Note: the PDK is modified. The flow below ran on ASAP7 with modified .lib files, in which the cells' delays, pin capacitances and power were randomly rescaled. The results are therefore not those of the original ASAP7. The other PDK files (.lef, .gds, wire RC) are unchanged.

File: src/rtl/piso_tx.sv
// Parallel-in serial-out transmitter: valid/ready word intake, one bit per clock on serial_out.
// Optional even-parity trailer bit when PISO_TX_PARITY_EN is defined.
module piso_tx #(
    parameter int WIDTH     = 8,
    parameter bit MSB_FIRST = 1'b1
) (
    input  logic             clk,
    input  logic             rst,
    input  logic [WIDTH-1:0] din,
    input  logic             din_valid,
    output logic             din_ready,
    output logic             serial_out,
    output logic             frame,
    output logic             busy
);
    localparam int CW = $clog2(WIDTH);
    localparam logic [CW-1:0] LAST = CW'(WIDTH - 1);

`ifdef PISO_TX_PARITY_EN
    typedef enum logic [1:0] {IDLE, SHIFT, PARITY} state_t;
`else
    typedef enum logic [1:0] {IDLE, SHIFT} state_t;
`endif

    state_t            state_q, state_d;
    logic [CW-1:0]     cnt_q, cnt_d;
    logic [WIDTH-1:0]  sh_q, sh_d;
    logic              ser_q, ser_d;
    logic              frm_q, frm_d;
`ifdef PISO_TX_PARITY_EN
    logic              par_q, par_d;
`endif

    logic              last_cyc;
    logic              hs;
    logic              first_bit;
    logic              next_bit;
    logic [WIDTH-1:0]  sh_adv;

    // sh_q keeps the bit currently on serial_out at its outgoing end.
    assign first_bit = MSB_FIRST ? din[WIDTH-1] : din[0];
    assign next_bit  = MSB_FIRST ? sh_q[WIDTH-2] : sh_q[1];
    assign sh_adv    = MSB_FIRST ? {sh_q[WIDTH-2:0], 1'b0} : {1'b0, sh_q[WIDTH-1:1]};

`ifdef PISO_TX_PARITY_EN
    assign last_cyc = (state_q == PARITY);
`else
    assign last_cyc = (state_q == SHIFT) && (cnt_q == LAST);
`endif

    assign din_ready  = rst & ((state_q == IDLE) | last_cyc);
    assign hs         = din_valid & din_ready;
    assign busy       = (state_q != IDLE);
    assign serial_out = ser_q;
    assign frame      = frm_q;

    always_comb begin
        state_d = state_q;
        cnt_d   = cnt_q;
        sh_d    = sh_q;
        ser_d   = 1'b0;
        frm_d   = 1'b0;
`ifdef PISO_TX_PARITY_EN
        par_d   = par_q;
`endif
        if (hs) begin
            // A new word may start straight out of the final cycle of the previous one.
            state_d = SHIFT;
            cnt_d   = '0;
            sh_d    = din;
            ser_d   = first_bit;
            frm_d   = 1'b1;
`ifdef PISO_TX_PARITY_EN
            par_d   = ^din;
`endif
        end else begin
            case (state_q)
                SHIFT: begin
                    if (cnt_q == LAST) begin
                        cnt_d = '0;
`ifdef PISO_TX_PARITY_EN
                        state_d = PARITY;
                        ser_d   = par_q;
                        frm_d   = 1'b1;
`else
                        state_d = IDLE;
`endif
                    end else begin
                        cnt_d = cnt_q + CW'(1);
                        sh_d  = sh_adv;
                        ser_d = next_bit;
                        frm_d = 1'b1;
                    end
                end
`ifdef PISO_TX_PARITY_EN
                PARITY:  state_d = IDLE;
`endif
                default: state_d = IDLE;
            endcase
        end
    end

    always_ff @(posedge clk or negedge rst) begin
        if (!rst) begin
            state_q <= IDLE;
            cnt_q   <= '0;
            sh_q    <= '0;
            ser_q   <= 1'b0;
            frm_q   <= 1'b0;
`ifdef PISO_TX_PARITY_EN
            par_q   <= 1'b0;
`endif
        end else begin
            state_q <= state_d;
            cnt_q   <= cnt_d;
            sh_q    <= sh_d;
            ser_q   <= ser_d;
            frm_q   <= frm_d;
`ifdef PISO_TX_PARITY_EN
            par_q   <= par_d;
`endif
        end
    end
endmodule

File: config.mk
export PLATFORM = asap7
export DESIGN_NAME = piso_tx
export DESIGN_NICKNAME = d
export VERILOG_FILES = /design/src/rtl/piso_tx.sv
export SDC_FILE = /design/constraint.sdc
export NUM_CORES = 1
export LEC_CHECK = 0
export BC_NLDM_LIB_FILES = /design/modified/asap7sc7p5t_AO_RVT_FF_nldm_211120.lib /design/modified/asap7sc7p5t_INVBUF_RVT_FF_nldm_220122.lib /design/modified/asap7sc7p5t_OA_RVT_FF_nldm_211120.lib /design/modified/asap7sc7p5t_SIMPLE_RVT_FF_nldm_211120.lib /design/modified/asap7sc7p5t_SEQ_RVT_FF_nldm_220123.lib
export BUFFER_PORTS_ARGS = -buffer_cell BUFx2_ASAP7_75t_R
export CORE_MARGIN = 1.5
export CORE_UTILIZATION = 48
export CORNER = BC
export DETAILED_ROUTE_END_ITERATION = 16
export GPL_ROUTABILITY_DRIVEN = 0
export PLACE_DENSITY = 0.72
export SLEW_MARGIN = 20
export SYNTH_ARGS = -nofsm -noshare
export SYNTH_HDL_FRONTEND = slang
export SYNTH_SLANG_ARGS = --single-unit
File: constraint.sdc
# times in ps, capacitances in fF
create_clock -name clk -period 110 [get_ports clk]
set_input_delay 22 -clock clk [delete_from_list [all_inputs] [get_ports clk]]
set_output_delay 22 -clock clk [all_outputs]
set_load 1 [all_outputs]
File: asap7_excerpts/config.mk
# Excerpt of asap7/config.mk
# A value set with ?= is a default, which the design's own settings replace.
export DONT_USE_CELLS          = *x1p*_ASAP7* *xp*_ASAP7*
export DONT_USE_CELLS          += SDF* ICG*
export IO_PLACER_H             ?= M4
export IO_PLACER_V             ?= M5
export MIN_ROUTING_LAYER       ?= M2
export MIN_CLK_ROUTING_LAYER   ?= M4
export MAX_ROUTING_LAYER       ?= M7
File: asap7_excerpts/tech.lef
# Excerpt of asap7/lef/asap7_tech_1x_201209.lef
LAYER M1
  TYPE ROUTING ;
  DIRECTION VERTICAL ;
  PITCH 0.036 ;
  WIDTH 0.018 ;
END M1
LAYER M2
  TYPE ROUTING ;
  DIRECTION HORIZONTAL ;
  WIDTH 0.018 ;
  PITCH 0.045 0.036 ;
END M2
LAYER M3
  TYPE ROUTING ;
  DIRECTION VERTICAL ;
  PITCH 0.036 ;
  WIDTH 0.018 ;
END M3
LAYER M4
  TYPE ROUTING ;
  DIRECTION HORIZONTAL ;
  PITCH 0.048 ;
  WIDTH 0.024 ;
END M4
LAYER M5
  TYPE ROUTING ;
  DIRECTION VERTICAL ;
  PITCH 0.048 ;
  WIDTH 0.024 ;
END M5
LAYER M6
  TYPE ROUTING ;
  DIRECTION HORIZONTAL ;
  PITCH 0.064 ;
  WIDTH 0.032 ;
END M6
LAYER M7
  TYPE ROUTING ;
  DIRECTION VERTICAL ;
  PITCH 0.064 ;
  WIDTH 0.032 ;
  TYPE ROUTING ;
  DIRECTION VERTICAL ;
END M7
# Excerpt of asap7/lef/asap7sc7p5t_28_R_1x_220121a.lef
SITE asap7sc7p5t
  CLASS CORE ;
  SIZE 0.054 BY 0.270 ;
END asap7sc7p5t
File: asap7_excerpts/setRC.tcl
# Excerpt of asap7/setRC.tcl
# Resistance in kohm and capacitance in fF, per um of wire. Final timing uses extracted values instead.
set_layer_rc -layer M2 -resistance 4.62311E-02 -capacitance 1.84542E-01
set_layer_rc -layer M3 -resistance 3.63251E-02 -capacitance 1.53955E-01
set_layer_rc -layer M4 -resistance 2.03083E-02 -capacitance 1.89434E-01
set_layer_rc -layer M5 -resistance 1.93005E-02 -capacitance 1.71593E-01
set_layer_rc -layer M6 -resistance 1.18619E-02 -capacitance 1.76146E-01
set_layer_rc -layer M7 -resistance 1.25311E-02 -capacitance 1.47030E-01
set_wire_rc -signal -resistance 3.23151E-02 -capacitance 1.73323E-01
set_wire_rc -clock -resistance 5.13971E-02 -capacitance 1.44549E-01
File: asap7_excerpts/modified/cells.lib
/* Modified .lib (not the original ASAP7 values) */
/* An excerpt, not the whole library; the values are the modified ones that the flow read. Cells:
   for some kinds of gate, the type with the most total area after synthesis (run 1). Some cells of
   the worst setup path after layout (run 1) are included. Some of that path's arcs have their delay
   table, with only the index points near the path's slews and loads. Further tables are examples,
   with their first few index points only. Units and nominal conditions, the same in each file, are
   given once. Other cells, attributes and tables are omitted. */
/* /design/modified/asap7sc7p5t_AO_RVT_FF_nldm_211120.lib (modified) */
library (asap7sc7p5t_AO_RVT_FF_nldm_211120) {
  delay_model : table_lookup;
  capacitive_load_unit (1,ff);
  leakage_power_unit : "1pW";
  time_unit : "1ps";
  voltage_unit : "1V";
  nom_voltage : 0.77;
  lu_table_template (delay_template_7x7_x1) {
    variable_1 : input_net_transition;
    variable_2 : total_output_net_capacitance;
  }
  power_lut_template (power_template_7x7_x1) {
    variable_1 : input_transition_time;
    variable_2 : total_output_net_capacitance;
  }
  cell (AO221x2_ASAP7_75t_R) {
    area : 0.16038;
    leakage_power () {
      value : 170.539;
    }
    pin (Y) {
      direction : output;
      function : "(A1 * A2) + (B1 * B2) + (C)";
      timing () {
        related_pin : "A1";
        timing_sense : positive_unate;
        timing_type : combinational;
        cell_rise (delay_template_7x7_x1) {
          index_1 ("5, 10, 20");
          index_2 ("1.44, 2.88, 5.76");
          values ( \
            "22.1831, 24.8839, 29.3582", \
            "23.4462, 26.1457, 30.5992", \
            "26.1548, 28.8692, 33.3101" \
          );
        }
      }
      internal_power () {
        related_pin : "C";
        when : "(!A1 * !A2 * !B1 * !B2)";
        rise_power (power_template_7x7_x1) {
          index_1 ("5, 10, 20");
          index_2 ("1.44, 2.88, 5.76");
          values ( \
            "0.153635, 0.159501, 0.166819", \
            "0.15051, 0.155828, 0.163194", \
            "0.146961, 0.151236, 0.154594" \
          );
        }
      }
    }
    pin (A1) {
      direction : input;
      capacitance : 0.445352;
    }
    pin (A2) {
      direction : input;
      capacitance : 0.416015;
    }
    pin (B1) {
      direction : input;
      capacitance : 0.485035;
    }
    pin (B2) {
      direction : input;
      capacitance : 0.456561;
    }
    pin (C) {
      direction : input;
      capacitance : 0.453898;
    }
  }
}
/* /design/modified/asap7sc7p5t_INVBUF_RVT_FF_nldm_220122.lib (modified) */
library (asap7sc7p5t_INVBUF_RVT_FF_nldm_211120) {
  lu_table_template (delay_template_7x7_x1) {
    variable_1 : input_net_transition;
    variable_2 : total_output_net_capacitance;
  }
  cell (BUFx3_ASAP7_75t_R) {
    area : 0.08748;
    pin (Y) {
      direction : output;
      function : "A";
      timing () {
        related_pin : "A";
        timing_sense : positive_unate;
        timing_type : combinational;
        cell_rise (delay_template_7x7_x1) {
          index_1 ("10, 20");
          index_2 ("2.88, 5.76, 11.52");
          values ( \
            "8.27546, 9.89206, 12.864", \
            "9.7972, 11.4209, 14.3688" \
          );
        }
      }
    }
    pin (A) {
      direction : input;
      capacitance : 0.658837;
    }
  }
  cell (BUFx6f_ASAP7_75t_R) {
    area : 0.1458;
    leakage_power () {
      value : 247.883;
    }
    pin (Y) {
      direction : output;
      function : "A";
    }
    pin (A) {
      direction : input;
      capacitance : 1.2665;
    }
  }
  cell (INVx1_ASAP7_75t_R) {
    area : 0.04374;
    leakage_power () {
      value : 33.9208;
    }
    pin (Y) {
      direction : output;
      function : "!A";
      timing () {
        related_pin : "A";
        timing_sense : negative_unate;
        timing_type : combinational;
        cell_rise (delay_template_7x7_x1) {
          index_1 ("5, 10, 20");
          index_2 ("0.72, 1.44, 2.88");
          values ( \
            "2.98587, 4.12121, 6.34439", \
            "3.83558, 5.088, 7.30116", \
            "5.03808, 6.70167, 9.32309" \
          );
        }
      }
    }
    pin (A) {
      direction : input;
      capacitance : 0.724739;
    }
  }
}
/* /design/modified/asap7sc7p5t_OA_RVT_FF_nldm_211120.lib (modified) */
library (asap7sc7p5t_OA_RVT_FF_nldm_211120) {
  lu_table_template (delay_template_7x7_x1) {
    variable_1 : input_net_transition;
    variable_2 : total_output_net_capacitance;
  }
  power_lut_template (power_template_7x7_x1) {
    variable_1 : input_transition_time;
    variable_2 : total_output_net_capacitance;
  }
  cell (OA211x2_ASAP7_75t_R) {
    area : 0.11664;
    leakage_power () {
      value : 156.015;
    }
    pin (Y) {
      direction : output;
      function : "(A1 * B * C) + (A2 * B * C)";
      internal_power () {
        related_pin : "C";
        when : "(!A1 * A2 * B)";
        rise_power (power_template_7x7_x1) {
          index_1 ("5, 10");
          index_2 ("1.44, 2.88, 5.76");
          values ( \
            "0.275733, 0.282941, 0.294036", \
            "0.273176, 0.28014, 0.29133" \
          );
        }
      }
    }
    pin (A1) {
      direction : input;
      capacitance : 0.443756;
    }
    pin (A2) {
      direction : input;
      capacitance : 0.467744;
    }
    pin (B) {
      direction : input;
      capacitance : 0.358354;
    }
    pin (C) {
      direction : input;
      capacitance : 0.366754;
    }
  }
  cell (OA21x2_ASAP7_75t_R) {
    area : 0.10206;
    pin (Y) {
      direction : output;
      function : "(A1 * B) + (A2 * B)";
      timing () {
        related_pin : "A2";
        timing_sense : positive_unate;
        timing_type : combinational;
        cell_fall (delay_template_7x7_x1) {
          index_1 ("5, 10");
          index_2 ("2.88, 5.76");
          values ( \
            "12.4005, 15.0396", \
            "13.262, 15.8988" \
          );
        }
      }
    }
    pin (A1) {
      direction : input;
      capacitance : 0.507053;
    }
    pin (A2) {
      direction : input;
      capacitance : 0.531762;
    }
    pin (B) {
      direction : input;
      capacitance : 0.521783;
    }
  }
}
/* /design/modified/asap7sc7p5t_SIMPLE_RVT_FF_nldm_211120.lib (modified) */
library (asap7sc7p5t_SIMPLE_RVT_FF_nldm_250407) {
  lu_table_template (delay_template_7x7) {
    variable_1 : input_net_transition;
    variable_2 : total_output_net_capacitance;
  }
  cell (AND3x1_ASAP7_75t_R) {
    area : 0.08748;
    cell_leakage_power : 114.778;
    leakage_power () {
      value : 114.778;
    }
    pin (Y) {
      direction : output;
      function : "(A * B * C)";
      timing () {
        related_pin : "A";
        timing_sense : positive_unate;
        timing_type : combinational;
        cell_rise (delay_template_7x7) {
          index_1 ("5, 10, 20");
          index_2 ("0.72, 1.44");
          values ( \
            "16.6758, 19.386", \
            "18.0052, 20.7004", \
            "20.6405, 23.3498" \
          );
        }
      }
    }
    pin (A) {
      direction : input;
      capacitance : 0.685988;
    }
    pin (B) {
      direction : input;
      capacitance : 0.643069;
    }
    pin (C) {
      direction : input;
      capacitance : 0.677688;
    }
  }
  cell (NAND2x1_ASAP7_75t_R) {
    area : 0.08748;
    cell_leakage_power : 78.1344;
    leakage_power () {
      value : 78.1344;
    }
    pin (Y) {
      direction : output;
      function : "(!A) + (!B)";
      timing () {
        related_pin : "A";
        timing_sense : negative_unate;
        timing_type : combinational;
        cell_rise (delay_template_7x7) {
          index_1 ("5, 10");
          index_2 ("0.72, 1.44, 2.88");
          values ( \
            "6.04885, 7.61062, 10.6465", \
            "7.3273, 8.8984, 11.9549" \
          );
        }
      }
    }
    pin (A) {
      direction : input;
      capacitance : 0.863184;
    }
    pin (B) {
      direction : input;
      capacitance : 0.86444;
    }
  }
  cell (NOR3x2_ASAP7_75t_R) {
    area : 0.2916;
    cell_leakage_power : 131.884;
    leakage_power () {
      value : 131.884;
    }
    pin (Y) {
      direction : output;
      function : "(!A * !B * !C)";
      timing () {
        related_pin : "C";
        timing_sense : negative_unate;
        timing_type : combinational;
        cell_fall (delay_template_7x7) {
          index_1 ("5, 10, 20");
          index_2 ("1.44, 2.88");
          values ( \
            "7.36567, 8.84422", \
            "8.51443, 10.0057", \
            "10.8035, 12.3923" \
          );
        }
      }
    }
    pin (A) {
      direction : input;
      capacitance : 2.66843;
    }
    pin (B) {
      direction : input;
      capacitance : 2.6086;
    }
    pin (C) {
      direction : input;
      capacitance : 2.42133;
    }
  }
  cell (OR3x4_ASAP7_75t_R) {
    area : 0.13122;
    cell_leakage_power : 311.182;
    leakage_power () {
      value : 311.182;
    }
    pin (Y) {
      direction : output;
      function : "(A) + (B) + (C)";
      timing () {
        related_pin : "A";
        timing_sense : positive_unate;
        timing_type : combinational;
        cell_rise (delay_template_7x7) {
          index_1 ("5, 10");
          index_2 ("2.88, 5.76, 11.52");
          values ( \
            "9.19081, 10.7087, 13.3378", \
            "10.162, 11.6786, 14.3055" \
          );
        }
      }
    }
    pin (A) {
      direction : input;
      capacitance : 0.693714;
    }
    pin (B) {
      direction : input;
      capacitance : 0.650109;
    }
    pin (C) {
      direction : input;
      capacitance : 0.68081;
    }
  }
  cell (TIEHIx1_ASAP7_75t_R) {
    area : 0.04374;
    cell_leakage_power : 1.03782;
    leakage_power () {
      value : 1.03782;
    }
    pin (H) {
      direction : output;
      function : "1";
    }
  }
  cell (XNOR2x2_ASAP7_75t_R) {
    area : 0.16038;
    cell_leakage_power : 169.802;
    leakage_power () {
      value : 169.802;
    }
    pin (Y) {
      direction : output;
      function : "(A * B) + (!A * !B)";
      timing () {
        related_pin : "A";
        timing_sense : non_unate;
        timing_type : combinational;
        cell_rise (delay_template_7x7) {
          index_1 ("5, 10");
          index_2 ("1.44, 2.88, 5.76");
          values ( \
            "11.8191, 13.1115, 15.4319", \
            "12.4777, 13.7732, 16.0912" \
          );
        }
      }
    }
    pin (A) {
      direction : input;
      capacitance : 0.790035;
    }
    pin (B) {
      direction : input;
      capacitance : 0.740468;
    }
  }
}
/* /design/modified/asap7sc7p5t_SEQ_RVT_FF_nldm_220123.lib (modified) */
library (asap7sc7p5t_SEQ_RVT_FF_nldm_220123) {
  lu_table_template (delay_template_7x7) {
    variable_1 : input_net_transition;
    variable_2 : total_output_net_capacitance;
  }
  power_lut_template (passive_power_template_7x1) {
    variable_1 : input_transition_time;
  }
  cell (DFFASRHQNx1_ASAP7_75t_R) {
    area : 0.37908;
    leakage_power () {
      value : 188.764;
    }
    pin (QN) {
      direction : output;
      function : "IQN";
      timing () {
        related_pin : "CLK";
        timing_sense : non_unate;
        timing_type : rising_edge;
        cell_rise (delay_template_7x7) {
          index_1 ("5, 10, 20");
          index_2 ("0.72, 1.44");
          values ( \
            "29.1857, 31.9759", \
            "30.3826, 33.1808", \
            "32.5218, 35.3203" \
          );
        }
      }
    }
    pin (CLK) {
      direction : input;
      capacitance : 0.402522;
      internal_power () {
        when : "(!D * !RESETN * !SETN * !QN)";
        rise_power (passive_power_template_7x1) {
          index_1 ("5, 10, 20");
          values ( \
            "0.284325, 0.280211, 0.276226" \
          );
        }
      }
    }
    pin (D) {
      direction : input;
      capacitance : 0.498743;
    }
    pin (RESETN) {
      direction : input;
      capacitance : 0.642327;
    }
    pin (SETN) {
      direction : input;
      capacitance : 0.931568;
    }
    ff (IQN,IQNN) {
      clear : "!SETN";
      clocked_on : "CLK";
      next_state : "!D";
      preset : "!RESETN";
    }
  }
}
# results with the modified .lib
**Word level (Yosys, flattened, before mapping)**

Index checks and enable logic that the tools add are counted.

- Mux-type cells: 15
- Equality and inequality tests: 4
- Bitwise operators: 3
- Reduce and logical (&&, ||, !) cells: 5
- Add/sub/neg operators: 1

Operators by type and width:

| kind | count |
|---|---|
| 7-bit 2-to-1 mux | 3 |
| 3-bit 2-to-1 mux | 3 |
| 1-bit 2-to-1 mux | 6 |
| 2-bit 2-to-1 mux | 3 |
| 2-bit nonzero test | 2 |
| 3-bit by 1-bit adder with 3-bit output, second input constant | 1 |
| 3-bit == test, second input constant | 1 |
| 3-bit by 2-bit inequality test with 1-bit output, second input constant | 1 |
| 1-bit bitwise AND | 2 |
| 2-bit by 1-bit == test with 1-bit output, second input constant | 1 |
| 2-bit logical NOT | 1 |
| 2-bit inequality test, second input constant | 1 |
| 2-bit AND reduction | 1 |
| 1-bit logical AND | 1 |
| 1-bit bitwise OR | 1 |

- Output and inout port bits: 4
- Bits in registers: 14

**Logic depth before layout (Yosys ltp)**

Gate-level depths: netlist (run 1).

- Depth after elaboration: 7
- Gate-level depth with buffers: 5
- Mapped depth without buffers: 3

**Worst setup path before layout (run 1)**

OpenSTA, ideal clock, no wires.

- Path kind: register to register
- Start: reg cnt_q[0]
- End: reg ser_q, in the netlist serial_out
- Required time: 98.7 ps
- Data arrival time: 95.0 ps
- Setup slack: 3.7 ps
- Cell stages (with the launch flop): 6
- Cells stage by stage: DFFASRHQNx1 -> NOR3x2 -> BUFx6f -> NOR2x1 -> AO32x1 -> BUFx2

- Word-level cells in the longest chain between the ends: 6

RTL lines:

| what | RTL line | source |
|---|---|---|
| start: declaration | 26 | `logic [CW-1:0] cnt_q, cnt_d;` |
| start signal: assignment | 115 | `cnt_q <= cnt_d;` |
| 3-bit == test (*) | 48, 79 |  |
| 1-bit logical AND | 48 | `assign last_cyc = (state_q == SHIFT) && (cnt_q == LAST);` |
| 1-bit bitwise OR | 51 | `assign din_ready = rst & ((state_q == IDLE) \| last_cyc);` |
| 1-bit bitwise AND | 51 |  |
| 1-bit bitwise AND | 52 | `assign hs = din_valid & din_ready;` |
| 1-bit 2-to-1 mux (*) | 66 | `if (hs) begin` |
| via ser_d | 28 | `logic ser_q, ser_d;` |
| end signal: assignment | 117 | `ser_q <= ser_d;` |
| end: declaration | 28 |  |

The timed path passes the listed nets; every way through them passes the cells marked *.
A chain may end at the register's enable or synchronous reset.

**Worst setup path after layout (run 1)**

- Start: reg cnt_q[0]
- End: out din_ready

- Word-level cells in the longest chain between the ends: 4

RTL lines:

| what | RTL line | source |
|---|---|---|
| 3-bit == test | 48 |  |
| 1-bit logical AND | 48 |  |
| 1-bit bitwise OR | 51 |  |
| 1-bit bitwise AND | 51 |  |
| end: declaration | 11 | `output logic din_ready,` |

Every way passes these cells.

**The excerpt's cells in the synthesized netlist (run 1)**

Instances and area:

| library cell | count | total area (µm²) |
|---|---|---|
| DFFASRHQNx1 | 13 | 4.928 |
| OA211x2 | 7 | 0.816 |
| AO221x2 | 5 | 0.802 |
| INVx1 | 13 | 0.569 |
| OA21x2 | 3 | 0.306 |
| BUFx6f | 2 | 0.292 |
| NOR3x2 | 1 | 0.292 |
| AND3x1 | 2 | 0.175 |
| NAND2x1 | 2 | 0.175 |
| XNOR2x2 | 1 | 0.160 |
| OR3x4 | 1 | 0.131 |
| TIEHIx1 | 1 | 0.044 |
| types not in the excerpt (9) | 12 | 1.268 |
| total | 63 | 9.958 |

**Slew, load and delay along the final worst setup path (run 1)**

Extracted parasitics: loads include the wires, and delays are computed at the effective capacitance, not at the whole load.

- Path kind: register to output
- Clock arrival at the launching flip-flop: 16.0 ps

Arcs:

| library cell | arc | edges | wire delay to the input (ps) | input slew (ps) | load capacitance (fF) | cell delay (ps) |
|---|---|---|---|---|---|---|
| DFFASRHQNx1 | CLK -> QN | rise -> rise | 0.0 | 8.7 | 0.70 | 30.0 |
| BUFx3 | A -> Y | rise -> rise | 0.0 | 10.2 | 3.22 | 8.4 |
| NOR3x2 | C -> Y | rise -> fall | 0.3 | 5.7 | 1.31 | 7.4 |
| OA21x2 | A2 -> Y | fall -> fall | 0.1 | 9.1 | 3.44 | 13.5 |
| BUFx2 | A -> Y | fall -> fall | 0.1 | 8.7 | 1.32 | 8.0 |

- Data arrival time: 84.0 ps
- Required time: 88.0 ps
- Setup slack: 4.0 ps

# results with the modified .lib
==> results of run 1 <==
power groups by stage:
stage / clock [mW] / sequential (mW) / combinational, mW
final: 0.0801 / 0.262 / 0.407
after global routing: 0.0870 / 0.265 / 0.432
after CTS: 0.0820 / 0.262 / 0.408
after detailed placement: 0 / 0.287 / 0.348
after global placement: 0 / 0.286 / 0.343
after floorplan: 0 / 0.300 / 0.277
cells in the final DEF, fill, tap and decap left out:
master and count:
NAND2x1 2, AO221x2 5, OA211x2 7, XNOR2x2 1
INVx1 13, BUFx3 10, NOR3x1 1, AOI21x1 2
BUFx2 19, AO32x1 1, OAI21x1 1, AND3x1 2
DFFASRHQNx1 13, AND2x4 1, AO21x1 2, TIEHIx1 13
OA21x2 3, NOR3x2 1, OR3x1 1, NOR2x1 1
OR3x4 1
metal layers:
metal	GRT usage	wire, µm	vias to the layer above
M6	0	0	0
M5	0.0248	14	0
M2	0.0773	55	392
M1	-	-	276
M4	0.0165	18	15
M3	0.0773	82	46
M7	0	0	-
cell usage after synthesis, drive strengths merged:
| cell type | count |
|---|---|
| DFFASRHQN | 13 |
| INV | 13 |
| OA211 | 7 |
| AO221 | 5 |
| BUF | 4 |
| OA21 | 3 |
| AND3 | 2 |
| AO21 | 2 |
| AOI21 | 2 |
| NAND2 | 2 |
| NOR3 | 2 |
| OR3 | 2 |
| AND2 | 1 |
| AO32 | 1 |
| NOR2 | 1 |
| OAI21 | 1 |
| TIEHI | 1 |
| XNOR2 | 1 |
sequential cells by signal, indices dropped and copies added, names as in the netlist:
| signal | flops |
|---|---|
| serial_out | 1 |
| sh_q | 7 |
| frame | 1 |
| state_q | 1 |
| cnt_q | 3 |
worst max-delay path by stage:
stage | slack (ps) | start | cells past startpoint | to
CTS | 4 | cnt_q[0] | 4 | din_ready
global placement | 9 | cnt_q[2] | 3 | sh_q[2]
detailed placement | 8 | cnt_q[2] | 3 | sh_q[6]
finish | 4 | cnt_q[0] | 4 | din_ready
global route | 1 | cnt_q[0] | 4 | din_ready
floorplan | 4 | cnt_q[0] | 5 | serial_out
worst register-to-register path: stages, from the launching register on:
cell         delay (ps)
DFFASRHQNx1          30
BUFx3                 8
NOR3x2                8
BUFx3                10
NOR2x1               10
AO221x2              23
cells by family after synthesis:
family                    after synthesis
AOI/OAI and AO/OA                      21
xor gates and xnor gates                1
buffers and inverters                  17
DFF                                    13
other                                   1
and+or+nand+nor                        10
stage by stage:
| step | hold slack [ps] | setup WS, ps | instance area (µm²) |
|---|---|---|---|
| after CTS | 5.26 | 3.97 | 13.2 |
| final | 5.39 | 3.95 | 13.2 |
| after global placement | 17.7 | 9.49 | 12.4 |
| after global routing | 4.92 | 1.20 | 13.2 |
| after floorplan | 8.65 | 3.69 | 10.5 |
| after detailed placement | 17.9 | 8.24 | 12.4 |
repair_timing:
item                                   4_1_cts  5_1_grt
setup buffers                                5        0
setup endpoints to repair                    1        0
resized for setup                            0        0
hold buffers                                 1        0
endpoints found under the hold margin        3        0
final cells by class:
class / count / area [µm²] / area share
Tie cell: 13 / 0.569 / 0.0430
Multi-Input combinational cell: 32 / 3.98 / 0.301
Sequential cell: 13 / 4.93 / 0.372
Clock buffer: 4 / 0.292 / 0.0220
Timing Repair Buffer: 25 / 1.97 / 0.149
Tap cell: 32 / 0.933 / 0.0705
Inverter: 13 / 0.569 / 0.0430
==> flow_metrics.py, run 1 <==
metrics = {
    "setup_path": {
        "cpPeakStageDelay_ps": 30,
        "cp.arrival_ps": 84,
        "required_ps": 88,
        "slowest_stage": "DFFASRHQNx1",
        "crit_type": "flop to primary output",
        "crit_path_start_kind": "flop",
        "crit_chain": "BUFx3 > NOR3x2 > OA21x2 > BUFx2",
        "regToRegSetupSlack_ps": 9,
        "cp_top_family": "flip-flops",
        "ff2ff_path_depth": 5,
        "path_buf_inv": 2,
        "critPathMaxFanout": 4,
        "r2r-start": "cnt_q[0]",
        "crit_path_end_kind": "primary output",
        "r2r_end": "sh_q[6]",
    },
    "final_layout": {
        "diodes": 0,
        "finish.utilization": 0.676,
        "final_layout_size_suffix_gt1_frac": 0.480,
        "stdcell_count": 132,
        "areaGrowthSynthToFinish_pct": 32.9,
        "num-nets-final": 112,
        "fillers": 123,
    },
    "sta": {
        "slew_headroom": 0.937,
        "period_share": 0.964,
        "final.min_clock_period_ps": 106,
        "setup_viol": 0,
        "worst_pin_slew_ps": 20.0,
        "hold_viol_final": 0,
        "rsz0062_at_grt": "false",
        "fmax_ghz": 9.43,
        "slew_viol_final": 0,
        "tns_ps": 0,
        "finClkSkew_ps": 1.02,
    },
    "logic_synthesis": {
        "synth_top_cell_area_share": 0.495,
        "synth_cell_types": 21,
        "yosys.area.top_type": "DFFASRHQNx1",
        "yosys_warnings": 1,
        "syn_inst": 63,
        "synth_area_leaders": "DFFASRHQNx1 (49%), OA211x2 (8.2%), AO221x2 (8.1%)",
        "ys_ff_latch": 13,
        "synthXorXnorAreaFrac": 0.0161,
        "synth_comb_area_leader": "compound AO/OA/AOI/OAI gates",
        "synth.avg_cell_area_um2": 0.158,
        "synthAdderAreaFrac": 0,
        "yosys.area_share.simple": 0.126,
        "synth-compound-area-share": 0.258,
        "ys_seq_area_frac": 0.495,
        "syn-cell-area_um2": 9.96,
    },
    "power": {
        "power_switching_mw": 0.288,
        "total_power_mw": 0.749,
        "p_sw_frac": 0.384,
        "p_leak_nw": 7.42,
        "p_seq_frac": 0.350,
        "powerDensity_nw_per_um2": 56600,
        "pwr-share-comb": 0.543,
        "power_frac_clock": 0.107,
        "ir_drop_v": 0.0183,
        "power.internal_mw": 0.461,
    },
    "clock_network": {
        "htree_levels": 1,
        "cts_tree": "done",
        "clock-sinks": 13,
        "clk_pin_slew_worst_paths_ps": 9,
        "cts_root_buf": "BUFx2",
        "cts.path.max_buffers": 2,
        "numCtsBuffers": 3,
        "insertion_delay_ps": 16,
    },
    "floorplanning": {
        "dieArea_um2": 57.1,
        "dieHeight_um": 7.55,
        "core_um2": 19.6,
        "io_pins": 15,
        "die_x_um": 7.55,
        "initial_utilization": 0.508,
        "rows": 16,
    },
    "place": {
        "portBuffers": 14,
        "dp.cells": 122,
        "dp_hpwl_um": 138,
    },
    "routing": {
        "routed_wl_um": 170,
        "ant_nets": 0,
        "drt_iter0_drc": 23,
        "via_per_inst": 5.52,
        "dr.pass1.iters": 4,
        "wire_per_inst_um": 1.29,
        "drcViolationCount": 0,
        "vias": 729,
    },
    "grt": {
        "gr-usage-all-layers": 0.0399,
        "gr-total-overflow": 0,
        "grt_pass1_vias": 699,
        "grt_max_degree": 17,
        "grt_pass1_wl_um": 292,
    },
    "min_path": {
        "hold_path_class": "input pin to async pin",
    },
    "run_status": {
        "status": "finished, final reports clean",
    },
    "flow_run": {
        "max_cap_viol_count": 0,
    },
}
(Power assumes the default switching activity.)
==> run 2, diff against run 1 <==
--- a/config.mk
+++ b/config.mk
@@ -5,10 +5,11 @@
 export SDC_FILE = /design/constraint.sdc
 export NUM_CORES = 1
 export LEC_CHECK = 0
+export ABC_AREA = 1
 export BC_NLDM_LIB_FILES = /design/modified/asap7sc7p5t_AO_RVT_FF_nldm_211120.lib /design/modified/asap7sc7p5t_INVBUF_RVT_FF_nldm_220122.lib /design/modified/asap7sc7p5t_OA_RVT_FF_nldm_211120.lib /design/modified/asap7sc7p5t_SIMPLE_RVT_FF_nldm_211120.lib /design/modified/asap7sc7p5t_SEQ_RVT_FF_nldm_220123.lib
 export BUFFER_PORTS_ARGS = -buffer_cell BUFx2_ASAP7_75t_R
 export CORE_MARGIN = 1.5
-export CORE_UTILIZATION = 48
+export CORE_UTILIZATION = 49
 export CORNER = BC
 export DETAILED_ROUTE_END_ITERATION = 16
 export GPL_ROUTABILITY_DRIVEN = 0
# results with the modified .lib
==> run 2 against run 1 <==
Setup slack worse by 5.2 ps. The run now ends with setup timing unresolved. Synthesized cell count is 35% higher. Power is 6.8% higher.
==> flow_metrics.py, run 2 <==
metrics = {
    "floorplanning": {
        "dieHeight_um": 7.71,
        "dieArea_um2": 59.5,
        "initial_utilization": 0.504,
        "io_pins": 15,
        "core_um2": 21.6,
        "die_x_um": 7.71,
        "rows": 17,
    },
    "place": {
        "dpl-instance-area_um2": 13.8,
        "dp_hpwl_um": 136,
        "place_ws_ps": 5.61,
        "portBuffers": 14,
    },
    "sta": {
        "slew_headroom": 0.919,
        "setup_viol": 7,
        "fmax_ghz": 8.99,
        "finClkSkew_ps": 1.15,
        "worst_slack_ps": -1.26,
        "final.min_clock_period_ps": 111,
        "slew_viol_final": 0,
        "period_share": 1.01,
        "hold_viol_final": 0,
        "rsz0062_at_grt": "true",
        "worst_pin_slew_ps": 25.8,
    },
    "clock_network": {
        "cts_tree": "done",
        "cts.path.max_buffers": 2,
        "htree_levels": 1,
        "clock-sinks": 13,
        "cts_root_buf": "BUFx2",
        "clk_pin_slew_worst_paths_ps": 9,
        "numCtsBuffers": 3,
        "insertion_delay_ps": 16,
    },
    "logic_synthesis": {
        "yosys_warnings": 1,
        "synth_area_leaders": "DFFASRHQNx1 (45%), INVx1 (12%), NAND2x1 (11%)",
        "syn_inst": 85,
        "ys_ff_latch": 13,
        "yosysMostFrequentCell": "INVx1",
        "synth_top_cell_area_share": 0.453,
        "async_flop_share": 1.00,
        "ys_top_cells_by_count": "INVx1 (29), NAND2x1 (14), DFFASRHQNx1 (13)",
        "synth.avg_cell_area_um2": 0.128,
        "synth_flop_cell": "DFFASRHQNx1",
        "synth_cell_types": 14,
        "ys_seq_area_frac": 0.453,
        "yosys.area.top_type": "DFFASRHQNx1",
        "syn-cell-area_um2": 10.9,
    },
    "setup_path": {
        "slowest_stage": "DFFASRHQNx1",
        "crit_chain": "OR2x2 > OAI21x1 > BUFx3 > BUFx3 > NAND3x1 > BUFx3 > OAI21x1 > INVx1 > NAND2x2",
        "crit_top_cell": "BUFx3",
        "r2r_end": "sh_q[5]",
        "cpPeakStageDelay_ps": 34,
        "crit_type": "flop to flop",
        "crit_path_end_kind": "flop",
        "crit_path_start_kind": "flop",
        "path_buf_inv": 4,
        "regToRegSetupSlack_ps": -1,
        "cp_top_family": "flip-flops",
        "cp.arrival_ps": 116,
        "required_ps": 115,
        "ff2ff_path_depth": 9,
        "critPathMaxFanout": 7,
        "cp_num_cells": 9,
        "r2r-start": "cnt_q[1]",
    },
    "grt": {
        "grt_pass1_wl_um": 291,
        "gr-total-overflow": 0,
        "grt_pass1_vias": 726,
        "gr-usage-all-layers": 0.0382,
        "grt_max_degree": 17,
    },
    "routing": {
        "drt_iter0_drc": 8,
        "dr.pass1.iters": 2,
        "ant_nets": 0,
        "wire_per_inst_um": 1.08,
        "via_per_inst": 4.65,
        "drcViolationCount": 0,
        "routed_wl_um": 170,
        "vias": 730,
    },
    "final_layout": {
        "largest_register": "sh_q",
        "final_layout_size_suffix_gt1_frac": 0.317,
        "final_common_cell": "INVx1",
        "areaGrowthSynthToFinish_pct": 32.6,
        "largest_register_ffs": 7,
        "num-nets-final": 135,
        "design_area_um2": 14.4,
        "reg.largest.list": "sh_q (7), cnt_q (3)",
        "final_cell_mix": "INVx1 (29), BUFx2 (17), NAND2x1 (14), DFFASRHQNx1 (13), TIEHIx1 (13)",
        "finish.utilization": 0.669,
        "diodes": 0,
    },
    "run_status": {
        "failed_checks": "setup timing",
        "status": "complete, but fails checks",
    },
    "power": {
        "p_leak_nw": 7.44,
        "powerDensity_nw_per_um2": 55500,
        "ir_drop_v": 0.0181,
    },
    "flow_run": {
        "max_cap_viol_count": 0,
    },
    "min_path": {
        "hold_path_class": "input pin to async pin",
    },
}
-- run 2: changes by cell type in the layout (fill, tap and decap cells not counted), moves of 5 or more --
cell and change:
OAI21x1 +9, OA211x2 -7, AO221x2 -5, NAND2x1 +12, NAND2x2 +6, INVx1 +16
-- run 2: cell type report --
cell class | count | area [µm²]
sequential | 13 | 4.93
tie | 13 | 0.569
timing repair buffer | 23 | 1.82
clock buffer | 4 | 0.292
multi-input combinational | 40 | 4.48
tap | 34 | 0.991
inverter | 30 | 1.34
fill | 130 | 7.14
-- run 2: repair_timing --
item	in CTS	in global routing
gates cloned	0	0
pin swaps	2	0
setup buffers	3	1
gates resized for setup	1	0
endpoints found under the setup margin	1	7
hold endpoints to repair	0	0
hold buffers	0	0
-- run 2: worst max-delay path by stage --
stage	start	to	slack (ps)
3_3_place_gp	cnt_q[1]	din_ready	7
4_1_cts	cnt_q[1]	din_ready	-2
6_report	cnt_q[1]	sh_q[5]	-1
5_1_grt	cnt_q[1]	din_ready	-5
3_5_place_dp	cnt_q[1]	din_ready	6
2_1_floorplan	cnt_q[0]	sh_q[2]	2
-- run 2: power breakdown --
| part | switching, mW | total (mW) | internal (mW) |
|---|---|---|---|
| clock | 0.0493 | 0.0795 | 0.0302 |
| combinational | 0.251 | 0.460 | 0.209 |
| sequential | 0.0339 | 0.260 | 0.226 |
-- run 2: per-stage QoR --
stage          cells  setup TNS [ps]  hold slack [ps]  power [mW]
2_1_floorplan     97               0             8.65       0.613
3_3_place_gp     149               0             25.7       0.691
3_5_place_dp     149               0             25.7       0.695
4_1_cts          156           -3.44             3.99       0.804
5_1_grt          157           -26.6             2.86       0.836
6_report         157           -5.28             3.47       0.800
-- run 2: routing by layer --
layer,up-vias,global-route usage,routed length (µm)
M1,301,-,-
M2,381,0.0775,61
M3,35,0.0695,78
M4,13,0.0168,17
M5,0,0.0249,13
M6,0,0,0
M7,-,0,0
-- run 2: kinds of logic after synthesis --
kind of cell,Yosys count,share of synthesized area
buffers and inverters,31,0.131
flip-flops,13,0.453
XOR/XNOR,2,0.0295
AO/OA/AOI/OAI,13,0.142
AND/OR/NAND/NOR,25,0.240
other,1,0.00402
